The PDK used here is ASAP7 with modified .lib files: the timing, capacitance and power values were changed, while the .lef, .gds and wire RC files are unchanged. All results below are for the modified .lib, and differ from what the original PDK gives.

`src/rtl/cpu_bus_interface.sv`:
```
// rtl/cpu_bus_interface.sv - per-CPU requester stage driving one system_bus port
module cpu_bus_interface #(
    parameter int TIMEOUT = 64,
    parameter int CNT_W   = 7
) (
    input  logic       clk,
    input  logic       rst_n,
    input  logic       cpu_valid,
    output logic       cpu_ready,
    input  logic       cpu_rw,
    input  logic [7:0] cpu_addr,
    input  logic [7:0] cpu_wdata,
    output logic       resp_valid,
    output logic [7:0] resp_rdata,
    output logic       resp_err,
    output logic       req,
    output logic [7:0] bus_addr,
    output logic [7:0] bus_wdata,
    output logic       rw_select,
    input  logic       enable,
    input  logic [7:0] bus_rdata
);

    typedef enum logic [1:0] {
        IDLE     = 2'd0,
        WAIT_GNT = 2'd1,
        XFER     = 2'd2,
        RESP     = 2'd3
    } state_t;

    localparam logic [CNT_W-1:0] CNT_LAST = CNT_W'(TIMEOUT - 1);
    localparam logic [CNT_W-1:0] CNT_MAX  = {CNT_W{1'b1}};

    state_t           state_q, state_d;
    logic             cpu_ready_q, cpu_ready_d;
    logic             req_q, req_d;
    logic [7:0]       bus_addr_q, bus_addr_d;
    logic [7:0]       bus_wdata_q, bus_wdata_d;
    logic             rw_select_q, rw_select_d;
    logic             resp_valid_q, resp_valid_d;
    logic [7:0]       resp_rdata_q, resp_rdata_d;
    logic             resp_err_q, resp_err_d;
    logic [CNT_W-1:0] cnt_q, cnt_d;

    // Next-state and next-output logic; every output is registered so the
    // values computed here appear on the ports one cycle later.
    always_comb begin
        state_d      = state_q;
        cpu_ready_d  = cpu_ready_q;
        req_d        = req_q;
        bus_addr_d   = bus_addr_q;
        bus_wdata_d  = bus_wdata_q;
        rw_select_d  = rw_select_q;
        resp_valid_d = 1'b0;
        resp_rdata_d = resp_rdata_q;
        resp_err_d   = resp_err_q;
        cnt_d        = cnt_q;

        case (state_q)
            IDLE: begin
                cpu_ready_d = 1'b1;
                resp_err_d  = 1'b0;
                if (cpu_valid && cpu_ready_q) begin
                    rw_select_d = cpu_rw;
                    bus_addr_d  = cpu_addr;
                    bus_wdata_d = cpu_wdata;
                    req_d       = 1'b1;
                    cpu_ready_d = 1'b0;
                    cnt_d       = '0;
                    state_d     = WAIT_GNT;
                end
            end
            WAIT_GNT: begin
                cnt_d = (cnt_q == CNT_MAX) ? cnt_q : cnt_q + 1'b1;
                if (enable) begin
                    // The grant cycle is the first cycle of the data window,
                    // so a read captures the bus here as well.
                    state_d = XFER;
                    req_d   = 1'b0;
                    if (!rw_select_q) begin
                        resp_rdata_d = bus_rdata;
                    end
                end else if (cnt_q >= CNT_LAST) begin
                    state_d      = RESP;
                    req_d        = 1'b0;
                    resp_valid_d = 1'b1;
                    resp_err_d   = 1'b1;
                end
            end
            XFER: begin
                if (enable) begin
                    if (!rw_select_q) begin
                        resp_rdata_d = bus_rdata;
                    end
                end else begin
                    state_d      = RESP;
                    resp_valid_d = 1'b1;
                    resp_err_d   = 1'b0;
                end
            end
            RESP: begin
                cnt_d       = '0;
                resp_err_d  = 1'b0;
                cpu_ready_d = 1'b1;
                state_d     = IDLE;
            end
            default: begin
                state_d     = IDLE;
                req_d       = 1'b0;
                cpu_ready_d = 1'b1;
                cnt_d       = '0;
            end
        endcase
    end

    // State and output registers; reset drops req at once and discards any
    // transaction in flight without producing a response.
    always_ff @(posedge clk or negedge rst_n) begin
        if (!rst_n) begin
            state_q      <= IDLE;
            cpu_ready_q  <= 1'b1;
            req_q        <= 1'b0;
            bus_addr_q   <= 8'h00;
            bus_wdata_q  <= 8'h00;
            rw_select_q  <= 1'b0;
            resp_valid_q <= 1'b0;
            resp_rdata_q <= 8'h00;
            resp_err_q   <= 1'b0;
            cnt_q        <= '0;
        end else begin
            state_q      <= state_d;
            cpu_ready_q  <= cpu_ready_d;
            req_q        <= req_d;
            bus_addr_q   <= bus_addr_d;
            bus_wdata_q  <= bus_wdata_d;
            rw_select_q  <= rw_select_d;
            resp_valid_q <= resp_valid_d;
            resp_rdata_q <= resp_rdata_d;
            resp_err_q   <= resp_err_d;
            cnt_q        <= cnt_d;
        end
    end

    assign cpu_ready  = cpu_ready_q;
    assign req        = req_q;
    assign bus_addr   = bus_addr_q;
    assign bus_wdata  = bus_wdata_q;
    assign rw_select  = rw_select_q;
    assign resp_valid = resp_valid_q;
    assign resp_rdata = resp_rdata_q;
    assign resp_err   = resp_err_q;

endmodule
```
`config.mk`:
```
export PLATFORM = asap7
export DESIGN_NAME = cpu_bus_interface
export DESIGN_NICKNAME = d
export VERILOG_FILES = /design/src/rtl/cpu_bus_interface.sv
export SDC_FILE = /design/constraint.sdc
export NUM_CORES = 1
export LEC_CHECK = 0
export BC_NLDM_LIB_FILES = /design/modified/asap7sc7p5t_AO_RVT_FF_nldm_211120.lib /design/modified/asap7sc7p5t_INVBUF_RVT_FF_nldm_220122.lib /design/modified/asap7sc7p5t_OA_RVT_FF_nldm_211120.lib /design/modified/asap7sc7p5t_SIMPLE_RVT_FF_nldm_211120.lib /design/modified/asap7sc7p5t_SEQ_RVT_FF_nldm_220123.lib
export BUFFER_PORTS_ARGS = -buffer_cell BUFx2_ASAP7_75t_R
export CORE_UTILIZATION = 30
export CORNER = BC
export DETAILED_ROUTE_END_ITERATION = 8
export SLEW_MARGIN = 20
export SYNTH_ARGS = -nofsm -noshare
export SYNTH_HDL_FRONTEND = slang
export SYNTH_SLANG_ARGS = --single-unit
```
`constraint.sdc`:
```
# times in ps, capacitances in fF
create_clock -name clk -period 470 [get_ports clk]
set_input_delay 23.5 -clock clk [delete_from_list [all_inputs] [get_ports clk]]
set_output_delay 23.5 -clock clk [all_outputs]
set_load 2 [all_outputs]
```
`asap7_excerpts/config.mk`:
```
# Excerpt of asap7/config.mk
# The design's config.mk overrides what is set with ?=.
export DONT_USE_CELLS          = *x1p*_ASAP7* *xp*_ASAP7*
export DONT_USE_CELLS          += SDF* ICG*
export MIN_ROUTING_LAYER       ?= M2
export MIN_CLK_ROUTING_LAYER   ?= M4
export MAX_ROUTING_LAYER       ?= M7
```
`asap7_excerpts/tech.lef`:
```
# Excerpt of asap7/lef/asap7_tech_1x_201209.lef
LAYER M1
  TYPE ROUTING ;
  DIRECTION VERTICAL ;
  PITCH 0.036 ;
  WIDTH 0.018 ;
END M1
LAYER M2
  TYPE ROUTING ;
  DIRECTION HORIZONTAL ;
  WIDTH 0.018 ;
  PITCH 0.045 0.036 ;
END M2
LAYER M3
  TYPE ROUTING ;
  DIRECTION VERTICAL ;
  PITCH 0.036 ;
  WIDTH 0.018 ;
END M3
LAYER M4
  TYPE ROUTING ;
  DIRECTION HORIZONTAL ;
  PITCH 0.048 ;
  WIDTH 0.024 ;
END M4
LAYER M5
  TYPE ROUTING ;
  DIRECTION VERTICAL ;
  PITCH 0.048 ;
  WIDTH 0.024 ;
END M5
LAYER M6
  TYPE ROUTING ;
  DIRECTION HORIZONTAL ;
  PITCH 0.064 ;
  WIDTH 0.032 ;
END M6
LAYER M7
  TYPE ROUTING ;
  DIRECTION VERTICAL ;
  PITCH 0.064 ;
  WIDTH 0.032 ;
  TYPE ROUTING ;
  DIRECTION VERTICAL ;
END M7
# Excerpt of asap7/lef/asap7sc7p5t_28_R_1x_220121a.lef
SITE asap7sc7p5t
  CLASS CORE ;
  SIZE 0.054 BY 0.270 ;
END asap7sc7p5t
```
`asap7_excerpts/setRC.tcl`:
```
# Excerpt of asap7/setRC.tcl
# kohm/um and fF/um, for estimates until the routed wires are extracted.
set_layer_rc -layer M2 -resistance 4.62311E-02 -capacitance 1.84542E-01
set_layer_rc -layer M3 -resistance 3.63251E-02 -capacitance 1.53955E-01
set_layer_rc -layer M4 -resistance 2.03083E-02 -capacitance 1.89434E-01
set_layer_rc -layer M5 -resistance 1.93005E-02 -capacitance 1.71593E-01
set_layer_rc -layer M6 -resistance 1.18619E-02 -capacitance 1.76146E-01
set_layer_rc -layer M7 -resistance 1.25311E-02 -capacitance 1.47030E-01
set_wire_rc -signal -resistance 3.23151E-02 -capacitance 1.73323E-01
set_wire_rc -clock -resistance 5.13971E-02 -capacitance 1.44549E-01
```
`asap7_excerpts/modified/cells.lib`:
```
/* modified .lib: these are not the original PDK's values */
/* Excerpt of the modified library that the flow read. It holds, for a selection of cell families,
   the type with the most total area after synthesis (run 1). Some cells of the worst setup path
   after synthesis (run 1) are included. Some of that path's arcs have their delay table, with only
   the index points near the path's slews and loads. Where several tables fit an arc's edges, the
   slowest sets its delay; tables that set no delay on this path are left out. The other tables are
   samples, cut to their first index points. Units and nominal conditions, the same in each file,
   are given once. Everything else is left out. */
/* /design/modified/asap7sc7p5t_AO_RVT_FF_nldm_211120.lib (modified) */
library (asap7sc7p5t_AO_RVT_FF_nldm_211120) {
  delay_model : table_lookup;
  capacitive_load_unit (1,ff);
  leakage_power_unit : "1pW";
  time_unit : "1ps";
  voltage_unit : "1V";
  input_threshold_pct_fall : 50;
  input_threshold_pct_rise : 50;
  nom_voltage : 0.77;
  output_threshold_pct_fall : 50;
  output_threshold_pct_rise : 50;
  slew_lower_threshold_pct_fall : 10;
  slew_lower_threshold_pct_rise : 10;
  slew_upper_threshold_pct_fall : 90;
  slew_upper_threshold_pct_rise : 90;
  lu_table_template (delay_template_7x7_x1) {
    variable_1 : input_net_transition;
    variable_2 : total_output_net_capacitance;
  }
  power_lut_template (power_template_7x7_x1) {
    variable_1 : input_transition_time;
    variable_2 : total_output_net_capacitance;
  }
  cell (AO21x1_ASAP7_75t_R) {
    area : 0.08748;
    leakage_power () {
      value : 78.7345;
    }
    pin (Y) {
      direction : output;
      function : "(A1 * A2) + (B)";
      internal_power () {
        related_pin : "B";
        when : "(!A1 * !A2)";
        rise_power (power_template_7x7_x1) {
          index_1 ("5, 10");
          index_2 ("0.72, 1.44");
          values ( \
            "0.156949, 0.164333", \
            "0.149413, 0.155489" \
          );
        }
      }
    }
    pin (A1) {
      direction : input;
      capacitance : 0.78741;
    }
    pin (A2) {
      direction : input;
      capacitance : 0.8054;
    }
    pin (B) {
      direction : input;
      capacitance : 0.805768;
    }
  }
  cell (AO221x2_ASAP7_75t_R) {
    area : 0.16038;
    pin (Y) {
      direction : output;
      function : "(A1 * A2) + (B1 * B2) + (C)";
      timing () {
        related_pin : "A2";
        timing_sense : positive_unate;
        timing_type : combinational;
        when : "(A1 * !B1 * !B2 * !C)";
        cell_rise (delay_template_7x7_x1) {
          index_1 ("10, 20, 40, 80");
          index_2 ("1.44, 2.88");
          values ( \
            "22.6923, 25.3583", \
            "24.505, 27.1712", \
            "27.8108, 30.4997", \
            "33.166, 35.9288" \
          );
        }
      }
    }
    pin (A1) {
      direction : input;
      capacitance : 0.665409;
    }
    pin (A2) {
      direction : input;
      capacitance : 0.621575;
    }
    pin (B1) {
      direction : input;
      capacitance : 0.724699;
    }
    pin (B2) {
      direction : input;
      capacitance : 0.682156;
    }
    pin (C) {
      direction : input;
      capacitance : 0.678177;
    }
  }
}
/* /design/modified/asap7sc7p5t_INVBUF_RVT_FF_nldm_220122.lib (modified) */
library (asap7sc7p5t_INVBUF_RVT_FF_nldm_211120) {
  lu_table_template (delay_template_7x7_x1) {
    variable_1 : input_net_transition;
    variable_2 : total_output_net_capacitance;
  }
  cell (BUFx6f_ASAP7_75t_R) {
    area : 0.1458;
    leakage_power () {
      value : 289.632;
    }
    pin (Y) {
      direction : output;
      function : "A";
      timing () {
        related_pin : "A";
        timing_sense : positive_unate;
        timing_type : combinational;
        cell_rise (delay_template_7x7_x1) {
          index_1 ("5, 10, 20");
          index_2 ("2.88, 5.76");
          values ( \
            "11.4032, 13.1359", \
            "13.0103, 14.7342", \
            "15.5962, 17.3401" \
          );
        }
      }
    }
    pin (A) {
      direction : input;
      capacitance : 1.75977;
    }
  }
  cell (INVx1_ASAP7_75t_R) {
    area : 0.04374;
    leakage_power () {
      value : 34.5732;
    }
    pin (Y) {
      direction : output;
      function : "!A";
      timing () {
        related_pin : "A";
        timing_sense : negative_unate;
        timing_type : combinational;
        cell_rise (delay_template_7x7_x1) {
          index_1 ("5, 10");
          index_2 ("0.72, 1.44");
          values ( \
            "5.92027, 8.17137", \
            "7.60503, 10.0883" \
          );
        }
      }
    }
    pin (A) {
      direction : input;
      capacitance : 0.642693;
    }
  }
}
/* /design/modified/asap7sc7p5t_OA_RVT_FF_nldm_211120.lib (modified) */
library (asap7sc7p5t_OA_RVT_FF_nldm_211120) {
  lu_table_template (delay_template_7x7_x1) {
    variable_1 : input_net_transition;
    variable_2 : total_output_net_capacitance;
  }
  cell (OAI21x1_ASAP7_75t_R) {
    area : 0.11664;
    leakage_power () {
      value : 75.0912;
    }
    pin (Y) {
      direction : output;
      function : "(!A1 * !A2) + (!B)";
    }
    pin (A1) {
      direction : input;
      capacitance : 1.26399;
    }
    pin (A2) {
      direction : input;
      capacitance : 1.1005;
    }
    pin (B) {
      direction : input;
      capacitance : 1.40647;
    }
  }
  cell (OAI22x1_ASAP7_75t_R) {
    area : 0.1458;
    pin (Y) {
      direction : output;
      function : "(!A1 * !A2) + (!B1 * !B2)";
      timing () {
        related_pin : "B1";
        timing_sense : negative_unate;
        timing_type : combinational;
        when : "(A1 * A2 * !B2)";
        cell_rise (delay_template_7x7_x1) {
          index_1 ("5, 10");
          index_2 ("1.44, 2.88, 5.76");
          values ( \
            "7.99226, 10.6993, 16.0677", \
            "8.85724, 11.5782, 16.9309" \
          );
        }
      }
    }
    pin (A1) {
      direction : input;
      capacitance : 1.22159;
    }
    pin (A2) {
      direction : input;
      capacitance : 1.36189;
    }
    pin (B1) {
      direction : input;
      capacitance : 1.12648;
    }
    pin (B2) {
      direction : input;
      capacitance : 1.27425;
    }
  }
}
/* /design/modified/asap7sc7p5t_SIMPLE_RVT_FF_nldm_211120.lib (modified) */
library (asap7sc7p5t_SIMPLE_RVT_FF_nldm_250407) {
  lu_table_template (delay_template_7x7) {
    variable_1 : input_net_transition;
    variable_2 : total_output_net_capacitance;
  }
  power_lut_template (power_template_7x7) {
    variable_1 : input_transition_time;
    variable_2 : total_output_net_capacitance;
  }
  cell (AND2x2_ASAP7_75t_R) {
    area : 0.08748;
    cell_leakage_power : 95.959;
    leakage_power () {
      value : 95.959;
    }
    pin (Y) {
      direction : output;
      function : "(A * B)";
      timing () {
        related_pin : "A";
        timing_sense : positive_unate;
        timing_type : combinational;
        cell_rise (delay_template_7x7) {
          index_1 ("5, 10, 20");
          index_2 ("1.44, 2.88");
          values ( \
            "19.9373, 23.3512", \
            "21.2681, 24.6787", \
            "23.6431, 27.0718" \
          );
        }
      }
      internal_power () {
        related_pin : "B";
        rise_power (power_template_7x7) {
          index_1 ("5, 10, 20");
          index_2 ("1.44, 2.88");
          values ( \
            "0.99903, 1.03239", \
            "0.983924, 1.01308", \
            "0.964913, 0.98295" \
          );
        }
      }
    }
    pin (A) {
      direction : input;
      capacitance : 0.684288;
    }
    pin (B) {
      direction : input;
      capacitance : 0.698183;
    }
  }
  cell (NAND2x1_ASAP7_75t_R) {
    area : 0.08748;
    cell_leakage_power : 61.3392;
    leakage_power () {
      value : 61.3392;
    }
    pin (Y) {
      direction : output;
      function : "(!A) + (!B)";
      timing () {
        related_pin : "A";
        timing_sense : negative_unate;
        timing_type : combinational;
        cell_rise (delay_template_7x7) {
          index_1 ("5, 10");
          index_2 ("0.72, 1.44");
          values ( \
            "6.7468, 8.48876", \
            "8.17276, 9.92513" \
          );
        }
      }
    }
    pin (A) {
      direction : input;
      capacitance : 1.30557;
    }
    pin (B) {
      direction : input;
      capacitance : 1.30747;
    }
  }
  cell (NOR2x1_ASAP7_75t_R) {
    area : 0.08748;
    cell_leakage_power : 58.2586;
    leakage_power () {
      value : 58.2586;
    }
    pin (Y) {
      direction : output;
      function : "(!A * !B)";
      timing () {
        related_pin : "A";
        timing_sense : negative_unate;
        timing_type : combinational;
        cell_rise (delay_template_7x7) {
          index_1 ("5, 10, 20");
          index_2 ("0.72, 1.44, 2.88");
          values ( \
            "5.62883, 7.19599, 10.2612", \
            "6.63989, 8.25707, 11.3376", \
            "7.94246, 9.87059, 13.2935" \
          );
        }
      }
    }
    pin (A) {
      direction : input;
      capacitance : 0.936918;
    }
    pin (B) {
      direction : input;
      capacitance : 0.949603;
    }
  }
  cell (OR4x1_ASAP7_75t_R) {
    area : 0.10206;
    cell_leakage_power : 103.118;
    leakage_power () {
      value : 103.118;
    }
    pin (Y) {
      direction : output;
      function : "(A) + (B) + (C) + (D)";
    }
    pin (A) {
      direction : input;
      capacitance : 0.814593;
    }
    pin (B) {
      direction : input;
      capacitance : 0.76092;
    }
    pin (C) {
      direction : input;
      capacitance : 0.759294;
    }
    pin (D) {
      direction : input;
      capacitance : 0.781749;
    }
  }
  cell (OR4x2_ASAP7_75t_R) {
    area : 0.11664;
    pin (Y) {
      direction : output;
      function : "(A) + (B) + (C) + (D)";
      timing () {
        related_pin : "A";
        timing_sense : positive_unate;
        timing_type : combinational;
        cell_fall (delay_template_7x7) {
          index_1 ("10, 20, 40, 80");
          index_2 ("5.76, 11.52");
          values ( \
            "43.8372, 53.8901", \
            "46.8823, 56.9254", \
            "53.428, 63.4794", \
            "63.9232, 74.1612" \
          );
        }
      }
    }
    pin (A) {
      direction : input;
      capacitance : 0.814622;
    }
    pin (B) {
      direction : input;
      capacitance : 0.761323;
    }
    pin (C) {
      direction : input;
      capacitance : 0.758487;
    }
    pin (D) {
      direction : input;
      capacitance : 0.780847;
    }
  }
  cell (TIEHIx1_ASAP7_75t_R) {
    area : 0.04374;
    cell_leakage_power : 1.46159;
    leakage_power () {
      value : 1.46159;
    }
    pin (H) {
      direction : output;
      function : "1";
    }
  }
  cell (XOR2x2_ASAP7_75t_R) {
    area : 0.16038;
    cell_leakage_power : 119.867;
    leakage_power () {
      value : 119.867;
    }
    pin (Y) {
      direction : output;
      function : "(A * !B) + (!A * B)";
      timing () {
        related_pin : "A";
        timing_sense : non_unate;
        timing_type : combinational;
        cell_rise (delay_template_7x7) {
          index_1 ("5, 10, 20");
          index_2 ("1.44, 2.88, 5.76");
          values ( \
            "24.6444, 27.4026, 32.0978", \
            "26.2099, 28.9724, 33.6667", \
            "28.9324, 31.6973, 36.3945" \
          );
        }
      }
    }
    pin (A) {
      direction : input;
      capacitance : 0.846452;
    }
    pin (B) {
      direction : input;
      capacitance : 0.919479;
    }
  }
}
/* /design/modified/asap7sc7p5t_SEQ_RVT_FF_nldm_220123.lib (modified) */
library (asap7sc7p5t_SEQ_RVT_FF_nldm_220123) {
  lu_table_template (delay_template_7x7) {
    variable_1 : input_net_transition;
    variable_2 : total_output_net_capacitance;
  }
  power_lut_template (passive_power_template_7x1) {
    variable_1 : input_transition_time;
  }
  cell (DFFASRHQNx1_ASAP7_75t_R) {
    area : 0.37908;
    leakage_power () {
      value : 207.831;
    }
    pin (QN) {
      direction : output;
      function : "IQN";
      timing () {
        related_pin : "CLK";
        timing_sense : non_unate;
        timing_type : rising_edge;
        cell_fall (delay_template_7x7) {
          index_1 ("5, 10, 20");
          index_2 ("2.88, 5.76");
          values ( \
            "35.535, 42.8563", \
            "36.7038, 44.0229", \
            "38.8353, 46.1548" \
          );
        }
      }
    }
    pin (CLK) {
      direction : input;
      capacitance : 0.493089;
      internal_power () {
        when : "(!D * !RESETN * !SETN * !QN)";
        rise_power (passive_power_template_7x1) {
          index_1 ("5, 10");
          values ( \
            "0.431505, 0.425261" \
          );
        }
      }
    }
    pin (D) {
      direction : input;
      capacitance : 0.61096;
    }
    pin (RESETN) {
      direction : input;
      capacitance : 0.786851;
    }
    pin (SETN) {
      direction : input;
      capacitance : 1.14117;
    }
    ff (IQN,IQNN) {
      clear : "!SETN";
      clocked_on : "CLK";
      next_state : "!D";
      preset : "!RESETN";
    }
  }
}
```
(results with the modified .lib)
### Use of the excerpt's cells after synthesis (run 1)

Instances and area
* DFFASRHQNx1: number 38, total area 14.405 um^2
* AO21x1: number 27, total area 2.362 um^2
* AND2x2: number 21, total area 1.837 um^2
* INVx1: number 36, total area 1.575 um^2
* NOR2x1: number 12, total area 1.050 um^2
* OAI21x1: number 5, total area 0.583 um^2
* BUFx6f: number 3, total area 0.437 um^2
* NAND2x1: number 3, total area 0.262 um^2
* OR4x1: number 2, total area 0.204 um^2
* AO221x2: number 1, total area 0.160 um^2
* XOR2x2: number 1, total area 0.160 um^2
* OAI22x1: number 1, total area 0.146 um^2
* OR4x2: number 1, total area 0.117 um^2
* TIEHIx1: number 1, total area 0.044 um^2
* other types (16): number 39, total area 4.126 um^2
* all cells: number 191, total area 27.469 um^2

### Worst setup path after synthesis (run 1), arc by arc

No wires, ideal clock.

* kind: flip-flop to flip-flop
* launch clock arrival: 0.0 ps

Arc by arc
* DFFASRHQNx1: timing arc CLK to QN, transitions rise to fall, input transition 0.0 ps, fanout 5, output load 4.50 fF, cell delay 38.5 ps
* OR4x2: timing arc A to Y, transitions fall to fall, input transition 26.2 ps, fanout 7, output load 6.75 fF, cell delay 50.6 ps
* OR2x2: timing arc A to Y, transitions fall to fall, input transition 30.1 ps, fanout 1, output load 1.13 fF, cell delay 24.9 ps
* OAI22x1: timing arc B1 to Y, transitions fall to rise, input transition 9.0 ps, fanout 4, output load 3.03 fF, cell delay 11.7 ps
* AO221x2: timing arc A2 to Y, transitions rise to rise, input transition 20.8 ps, fanout 1, output load 0.61 fF, cell delay 23.1 ps

* arrival: 148.8 ps
* required time: 458.8 ps
* path slack: 310.0 ps

(results with the modified .lib)
==> impl_results.md, run 1 <==
* Die height at 11.57 um
* Most frequent cells in the layout: BUFx2, DFFASRHQNx1, TIEHIx1
* Post CTS Setup Buffer Count at 0
* Worst min-delay path category: primary input to async pin
* Clock latency at the later pin of the worst-skew pair at ~41 ps
* Io pins at 58
* Clock-pin slew on the worst setup and hold paths at 26 ps
* CTS root buf: BUFx2
* Post-route setup TNS at 0 ps
* Worst-path fanout max at 16
* Vias per cell at between 5 and 6
* Routed wl M3 at roughly 230 um
* Full die area at 133.8 um^2
* Flops & latches, synth at 38
* Share of cells above drive strength 1 at 0.3980
* Global-route wire length before repair at 870 um
* P per Cell Area at 18480 nW/um^2
* Total power at roughly 0.66 mW
* Crit path DAT at 251 ps
* CP Capture Type: flip-flop
* Vias in the first global route at around 1900
* Initial DRC count at 58
* Gr ovfl total at 0
* # H-tree levels at 2
* Core Rows at 35
* Register area share after synthesis at 0.5244
* RSZ-0062 raised after global routing: no
* Pre-Repair DR Iteration Count at 2
* Synthesis warning total at 1
* CTS tree: built
* VDD IR max at approximately 3.5 mV
* CTS buffer count at 5
* Max Clk Rate at 4.519 GHz
* M4 WL post-DR at between 40 and 50 um
* Post-CTS sizing at 0
* Ratio of final minimum period to clock period at 0.4708
* DR vias at approximately 2000
* Number of fill cells in the layout at 479
* Worst-margin pin slew at 138.7 ps
* Mapped Cells at approximately 190
* GRT Resource Usage Total at 0.04901
* # nets final at 323
* Post-Synthesis Cell Area at 27.47 um^2
* Die width at 11.57 um
* Diodes inserted at 0
* Crit path time final at 221.3 ps
* Setup-failing EPs final at 0
* DP Wirelength at 392.1 um
* Total wire length at between 500 and 600 um
* DR WL/cell at 1.462 um
* Unique cell type count in the Yosys netlist at 30
* Worst slew margin at 0.5666
* Max-cap violations at 0
* Clock skew at 3.959 ps
* GPL Wtd Cong at 0.5090
* Core area at 89.81 um^2
* Hold Buf Count CTS at 8
* P&R area growth vs syn at 30.20%
* Req. time, crit path at 500 ps
* Worst-case clock buffer depth at 2
* WL M2 at 223 um
* Clock sink count at 38
* Most common cell after layout, fill and taps aside: BUFx2
* Status: finished, final reports clean
* Kind of critical path: flip-flop to flip-flop
* Initial Utilization at 0.3058
* DRC errors left at 0
* Reg2reg path depth at 3
* Startpoint types: flip-flop
* Antenna Nets Post-Route at 0
* Pin count of the biggest net entering global routing at 39
* IO buf count at 57
* Final hold viol count at 0
* Leakage at 16.76 nW
* Syn Area/Cell at approximately 0.14 um^2
* Slew Viols, Final at 0
==> worst max-delay path, stage by stage, from the launching register on <==
cell and delay (ps):
DFFASRHQNx1 61, XOR2x2 38, AND3x1 78, AO21x2 28
==> Yosys cell counts <==
library cell   n  area (um^2)
OA21x2         1       0.1021
BUFx3          3       0.2624
BUFx2          1      0.07290
DFFASRHQNx1   38        14.41
AO31x2         1       0.2333
AND3x1        10       0.8748
AO221x2        1       0.1604
OA31x2         1       0.2187
INVx1         36        1.575
AND4x2         1       0.1166
NAND2x1        3       0.2624
OR4x2          1       0.1166
OR3x1          1      0.08748
NOR2x1        12        1.050
AOI21x1        1       0.1166
XOR2x2         1       0.1604
AO21x2        11        1.123
OR4x1          2       0.2041
OA211x2        2       0.2333
INVx5          1       0.1021
NOR3x1         1       0.1604
AND2x2        21        1.837
AO22x1         1       0.1312
TIEHIx1        1      0.04374
OAI22x1        1       0.1458
BUFx6f         3       0.4374
OR2x2          2       0.1750
AO32x1         1       0.1166
OAI21x1        5       0.5832
AO21x1        27        2.362
==> final timing paths <==
path	start	to	slack [ps]
hold reg to reg	resp_err	resp_err	42
max in group asynchronous	rst_n	cpu_ready	427
min in group clk	bus_rdata[0]	resp_rdata[0]	8
setup / recovery	state_q[0]	resp_rdata[6]	249
hold / removal	rst_n	state_q[1]	4
setup reg to reg	state_q[0]	resp_rdata[6]	249
==> cell families after synthesis <==
family                    count (synthesis)  share of synthesized area
and+or+nand+nor                          54                     0.1778
other                                     1                   0.001592
AOI/OAI and AO/OA                        53                     0.2012
buffers and inverters                    44                    0.08917
xor gates and xnor gates                  1                   0.005839
DFF                                      38                     0.5244
==> state kept, by name (all words and copies together), names as in the netlist, 2 cells and up <==
signal and count:
state_q 2, bus_wdata 8, cnt_q 7, bus_addr 8, resp_rdata 8
==> report_power, final <==
group	internal [mW]	switching, mW	leakage (nW)
Clock	0.0248	0.0394	0.434
Combinational	0.176	0.146	11.7
Sequential	0.234	0.0410	4.62
==> per-stage QoR <==
step / setup WS [ps] / instances / cell area, um^2 / utilization / hold slack, ps
4_1_cts: 250.1 / 363 / 35.69 / 0.3974 / 0.9957
6_report: 248.7 / 364 / 35.76 / 0.3982 / 4.237
3_3_place_gp: 257.2 / 348 / 34.51 / 0.3843 / 40.07
2_1_floorplan: 310.0 / 228 / 29.09 / - / 3.898
5_1_grt: 243.6 / 364 / 35.76 / 0.3982 / 6.847
3_5_place_dp: 253.5 / 348 / 34.51 / 0.3843 / 39.89
==> layer usage <==
metal  vias up  GRT usage  share of wire
M1         777          -              -
M7           -          0              0
M2        1077     0.1129           0.42
M6           0          0              0
M4          33    0.02378          0.092
M5           0    0.01663          0.051
M3         106    0.08911           0.44
==> cell type report <==
| class | instances | area, um^2 | area share |
|---|---|---|---|
| multi-input combinational | 108 | 10.57 | 0.2956 |
| clock buffer | 7 | 0.5978 | 0.01671 |
| timing repair buffer | 66 | 4.811 | 0.1345 |
| inverter | 37 | 1.677 | 0.04688 |
| tap | 70 | 2.041 | 0.05707 |
| sequential | 38 | 14.41 | 0.4028 |
| tie | 38 | 1.662 | 0.04647 |
Power figures use the tool's default switching activity.
==> inputs of run 2 (changes only) <==
clock period = 190 ps   (was 470 ps; I/O delays follow)
(results with the modified .lib)
==> impl_results.md, run 2 (synthesis gave the netlist of run 1 again) <==
* Status: finished, final reports clean
* Full die area at 133.8 um^2 (unchanged)
* Worst slew margin at 0.5976 (+0.03098)
* Diodes inserted at 0 (unchanged)
* Die height at 11.57 um (unchanged)
* Placed Area at 35.01 um^2 (+1.4%)
* Clock skew at 4.016 ps (+0.05733 ps)
* Core Rows at 35 (unchanged)
* Initial DRC count at 41 (-29%)
* R2R setup slack at 14 ps (-235 ps)
* Hold path cells at 4
* Worst Setup Slack, final at 13.62 ps (-235.1 ps)
* Die width at 11.57 um (unchanged)
* Ratio of final minimum period to clock period at 0.9283 (+0.4575)
* Post-route setup TNS at 0 ps (unchanged)
* CP Capture Type: flip-flop
* Hold Buf Count CTS at 36 (+28)
* Clock sink count at 38 (unchanged)
* Finished Cell Area at 38.24 um^2 (+6.9%)
* Leakage at 18.58 nW (+11%)
* # H-tree levels at 2 (unchanged)
* Total power at 1.678 mW (+150%)
* Place WS at 19.70 ps (-233.8 ps)
* CTS root buf: BUFx2
* Req. time, crit path at 222 ps (-278 ps)
* IO buf count at 57 (unchanged)
* Clock latency at the later pin of the worst-skew pair at 43 ps (+2 ps)
* DR WL/cell at 1.370 um (-6.2%)
* Slew Viols, Final at 0 (unchanged)
* R2R Path End: bus_wdata[4]
* Gr ovfl total at 0 (unchanged)
* Final Core Density at 0.4258 (+0.02760)
* Placed Cells at 353 (+1.4%)
* Initial Utilization at 0.3058 (unchanged)
* P&R area growth vs syn at 39.22%
* Min-delay src: bus_rdata[0]
* Max-cap violations at 0 (unchanged)
* P per Cell Area at 43870 nW/um^2 (+140%)
* Vias per cell at 5.395 (-1.5%)
* Vias in the first global route at 2110 (+9.0%)
* Multi-input gate area at 10.57 um^2 (unchanged)
* DP Wirelength at 393.8 um (+0.43%)
* RSZ-0062 raised after global routing: no
* Global-route wire length before repair at 934 um (+7.4%)
* DR vias at 2142 (+7.5%)
* Crit path time final at 176.4 ps (-44.89 ps)
* Antenna Nets Post-Route at 0 (unchanged)
* Worst-case clock buffer depth at 2 (unchanged)
* Worst min-delay path category: primary input to flip-flop
* Io pins at 58 (unchanged)
* Share of cells above drive strength 1 at 0.4587 (+0.06076)
* Core area at 89.81 um^2 (unchanged)
* CTS buffer count at 5 (unchanged)
* Clock-pin slew on the worst setup and hold paths at 28 ps (+2 ps)
* Pre-Repair DR Iteration Count at 2 (unchanged)
* Reg2reg path depth at 4 (+1)
* Hold EP: resp_rdata[0]
* Most common cell after layout, fill and taps aside: BUFx2
* Setup-failing EPs final at 0 (unchanged)
* GPL Wtd Cong at 0.5061 (-0.57%)
* # nets final at 355 (+9.9%)
* Crit path DAT at 208 ps (-43 ps)
* Total wire length at 544 um (+2.3%)
* Reg area at 14.41 um^2 (unchanged)
* DRC errors left at 0 (unchanged)
* VDD IR max at 8.471 mV (+140%)
* Post-CTS sizing at 0 (unchanged)
* Worst-path fanout max at 21 (+5)
* CTS tree: built
* Pin count of the biggest net entering global routing at 39 (unchanged)
* Final Instance Count excl. Fillers at 397 (+9.1%)
* WHS at 4.638 ps (+0.4007 ps)
* Startpoint types: flip-flop
* Worst-margin pin slew at 128.8 ps (-9.912 ps)
* GRT Resource Usage Total at 0.05256 (+0.003554)
* Number of fill cells in the layout at 496 (+3.5%)
* Post CTS Setup Buffer Count at 0 (unchanged)
* Max Clk Rate at 5.670 GHz (+25%)
* Most frequent cells in the layout: BUFx2, DFFASRHQNx1, TIEHIx1
* FF-to-FF Start: state_q[1]
* Final hold viol count at 0 (unchanged)
* Kind of critical path: flip-flop to flip-flop
## run 2: cell types whose count changed in the layout (fill, tap and decap cells not counted), sizes merged
cell  before  now
INV       37   40
BUF       73  103
## run 2: routing by layer
layer  wire length (um)  GRT usage  vias to the layer above
M3                  241    0.09617                      128
M6                    0          0                        0
M1                    -          -                      842
M2                  227     0.1268                     1134
M4                   50    0.01784                       38
M5                   25    0.01847                        0
M7                    0          0                        -
## run 2: layout make-up
cell class | instances | share of cell area
clock buffers | 5 | 0.009531
well taps | 70 | 0.05337
repair buffers | 98 | 0.1902
clock inverters | 3 | 0.006481
inverters | 37 | 0.04384
tie cells | 38 | 0.04346
multi-input cells | 108 | 0.2764
flip-flops and latches | 38 | 0.3767
## run 2: power breakdown
| group | internal (mW) | switching, mW |
|---|---|---|
| Combinational | 0.461 | 0.385 |
| Clock | 0.0535 | 0.112 |
| Sequential | 0.578 | 0.0880 |
## run 2: worst max path at each step
stage	from	endpoint	cells after the start
2_1_floorplan	cnt_q[2]	cnt_q[5]	4
3_3_place_gp	state_q[1]	resp_rdata[6]	4
3_5_place_dp	state_q[1]	bus_addr[1]	4
4_1_cts	state_q[1]	bus_wdata[4]	4
5_1_grt	state_q[1]	bus_wdata[4]	4
6_report	state_q[1]	bus_wdata[4]	4
## run 2: worst max-delay path: stages (launching register included)
cell         delay, ps
DFFASRHQNx1         54
AND4x2              48
BUFx6f              23
AND2x2              26
AO21x2              11
==> inputs of run 3 (changes only) <==
CORE_ASPECT_RATIO = 1.4   (was default)
(results with the modified .lib)
==> impl_results.md, run 3 (synthesis gave the netlist of run 1 again) <==
* Pin count of the biggest net entering global routing at 22 (-44%)
* Diodes inserted at 0 (unchanged)
* Clock-pin slew on the worst setup and hold paths at 17 ps (-11 ps)
* Initial Utilization at 0.3084 (+0.002555)
* Gr ovfl total at 0 (unchanged)
* Top delay family on crit path: flip-flops
* CTS root buf: BUFx4
* DR WL/cell at 1.386 um (+1.2%)
* P&R area growth vs syn at 42.57%
* Max-cap violations at 0 (unchanged)
* CTS tree: built
* Worst-path fanout max at 16 (-24%)
* Max Clk Rate at 5.850 GHz (+3.2%)
* Crit path time final at 170.9 ps (-5.436 ps)
* Status: finished, final reports clean
* CP Capture Type: flip-flop
* Worst slew margin at 0.8356 (+0.2380)
* Crit-path max cell delay at 51 ps (-4 ps)
* Post-route setup TNS at 0 ps (unchanged)
* Pre-Repair DR Iteration Count at 3 (+1)
* Setup-failing EPs final at 0 (unchanged)
* Total wire length at 574 um (+5.5%)
* Core Rows at 41 (+17%)
* Leakage at 19.13 nW (+3.0%)
* P per Cell Area at 43850 nW/um^2 (about the same)
* Slew Viols, Final at 0 (unchanged)
* Vias in the first global route at 2172 (+2.9%)
* # H-tree levels at 2 (unchanged)
* Buf+Inv Stages, Crit Path at 1 (unchanged)
* Post CTS Setup Buffer Count at 0 (unchanged)
* Io pins at 58 (unchanged)
* RSZ-0062 raised after global routing: no
* Clock latency at the later pin of the worst-skew pair at 43 ps (about the same)
* Core area at 89.07 um^2 (-0.83%)
* Global-route wire length before repair at 948 um (+1.5%)
* DR vias at 2155 (+0.61%)
* Clock skew at 2.709 ps (-1.307 ps)
* Final hold viol count at 0 (unchanged)
* Most frequent cells in the layout: BUFx2, DFFASRHQNx1, TIEHIx1
* GRT Resource Usage Total at 0.05537 (+0.002807)
* CP max-delay cell: DFFASRHQNx1
* # nets final at 360 (+1.4%)
* Worst min-delay path category: primary input to flip-flop
* Startpoint types: flip-flop
* DRC errors left at 0 (unchanged)
* Worst-case clock buffer depth at 2 (unchanged)
* CP cell instances: XOR2x2 -> AND3x1 -> BUFx3 -> AO21x2
* Vias per cell at 5.205 (-3.5%)
* Place WS at 22.57 ps (+2.873 ps)
* GPL Wtd Cong at 0.5183 (+2.4%)
* Antenna Nets Post-Route at 0 (unchanged)
* Full die area at 134.4 um^2 (+0.42%)
* Crit path DAT at 203 ps (-5 ps)
* CTS buffer count at 5 (unchanged)
* WHS at 5.913 ps (+1.275 ps)
* Worst Setup Slack, final at 19.05 ps (+5.435 ps)
* Die height at 13.32 um (+15%)
* DP Wirelength at 418.9 um (+6.4%)
* Clock sink count at 38 (unchanged)
* Initial DRC count at 84 (+100%)
* Worst-margin pin slew at 52.62 ps (-76.16 ps)
* Ratio of final minimum period to clock period at 0.8997 (-0.02861)
* Die width at 10.09 um (-13%)
* IO buf count at 57 (unchanged)
* VDD IR max at 7.658 mV (-9.6%)
* Kind of critical path: flip-flop to flip-flop
* Most common cell after layout, fill and taps aside: BUFx2
* Req. time, crit path at 222 ps (about the same)
* Share of cells above drive strength 1 at 0.4639 (+0.005140)
[run 3: cell types whose count changed in the layout (fill, tap and decap cells not counted)]
cell / before / now
BUFx4: 0 / 5
BUFx2: 98 / 96
BUFx3: 4 / 6
INVx3: 2 / 0
BUFx4f: 0 / 1
BUFx5: 0 / 1
INVx1: 36 / 37
INVx5: 2 / 1
[run 3: layer usage]
layer	vias up	wire, um	global-route usage
M7	-	0	0
M6	0	0	0
M2	1153	184	0.1012
M5	0	46	0.03506
M4	46	42	0.01786
M1	852	-	-
M3	104	301	0.1172
[run 3: worst register-to-register path, stage by stage, from the launching register on]
cell,delay (ps)
DFFASRHQNx1,51
XOR2x2,35
AND3x1,25
BUFx3,27
AO21x2,22
[run 3: cell type report]
class                      instances  area (um^2)
fill                             495        49.91
clock buffer                       7       0.7436
inverter                          37        1.677
multi-input combinational        108        10.57
sequential                        38        14.41
tie                               38        1.662
timing repair buffer             103        7.669
clock inverter                     1      0.04374
tap                               82        2.391
[run 3: what timing repair did]
item                                   in CTS  in global routing
endpoints found under the hold margin      54                  0
gates resized for setup                     0                  0
hold buffers                               39                  0
[run 3: per-stage QoR]
| step | power (mW) | util | area, um^2 | std cells |
|---|---|---|---|---|
| final | 1.717 | 0.4397 | 39.16 | 414 |
| after global routing | 1.777 | 0.4397 | 39.16 | 414 |
| after CTS | 1.729 | 0.4397 | 39.16 | 414 |
| after detailed placement | 1.520 | 0.3989 | 35.53 | 367 |
| after global placement | 1.515 | 0.3989 | 35.53 | 367 |
| after floorplan | 1.330 | - | 29.09 | 228 |
[run 3: power by group]
| part | switching, mW | internal, mW | total, mW | leakage (nW) |
|---|---|---|---|---|
| Clock | 0.0980 | 0.0939 | 0.192 | 0.645 |
| Sequential | 0.0887 | 0.580 | 0.669 | 4.62 |
| Combinational | 0.391 | 0.465 | 0.856 | 13.9 |
[run 3: final timing paths]
check,from,cells after the start,to,slack [ps]
setup / recovery,state_q[0],4,resp_rdata[5],19
min in group asynchronous,rst_n,4,cnt_q[2],12
max in group asynchronous,rst_n,5,bus_wdata[3],129
hold / removal,bus_rdata[1],4,resp_rdata[1],6
setup reg to reg,state_q[0],4,resp_rdata[5],19
hold reg to reg,state_q[1],1,cpu_ready,41
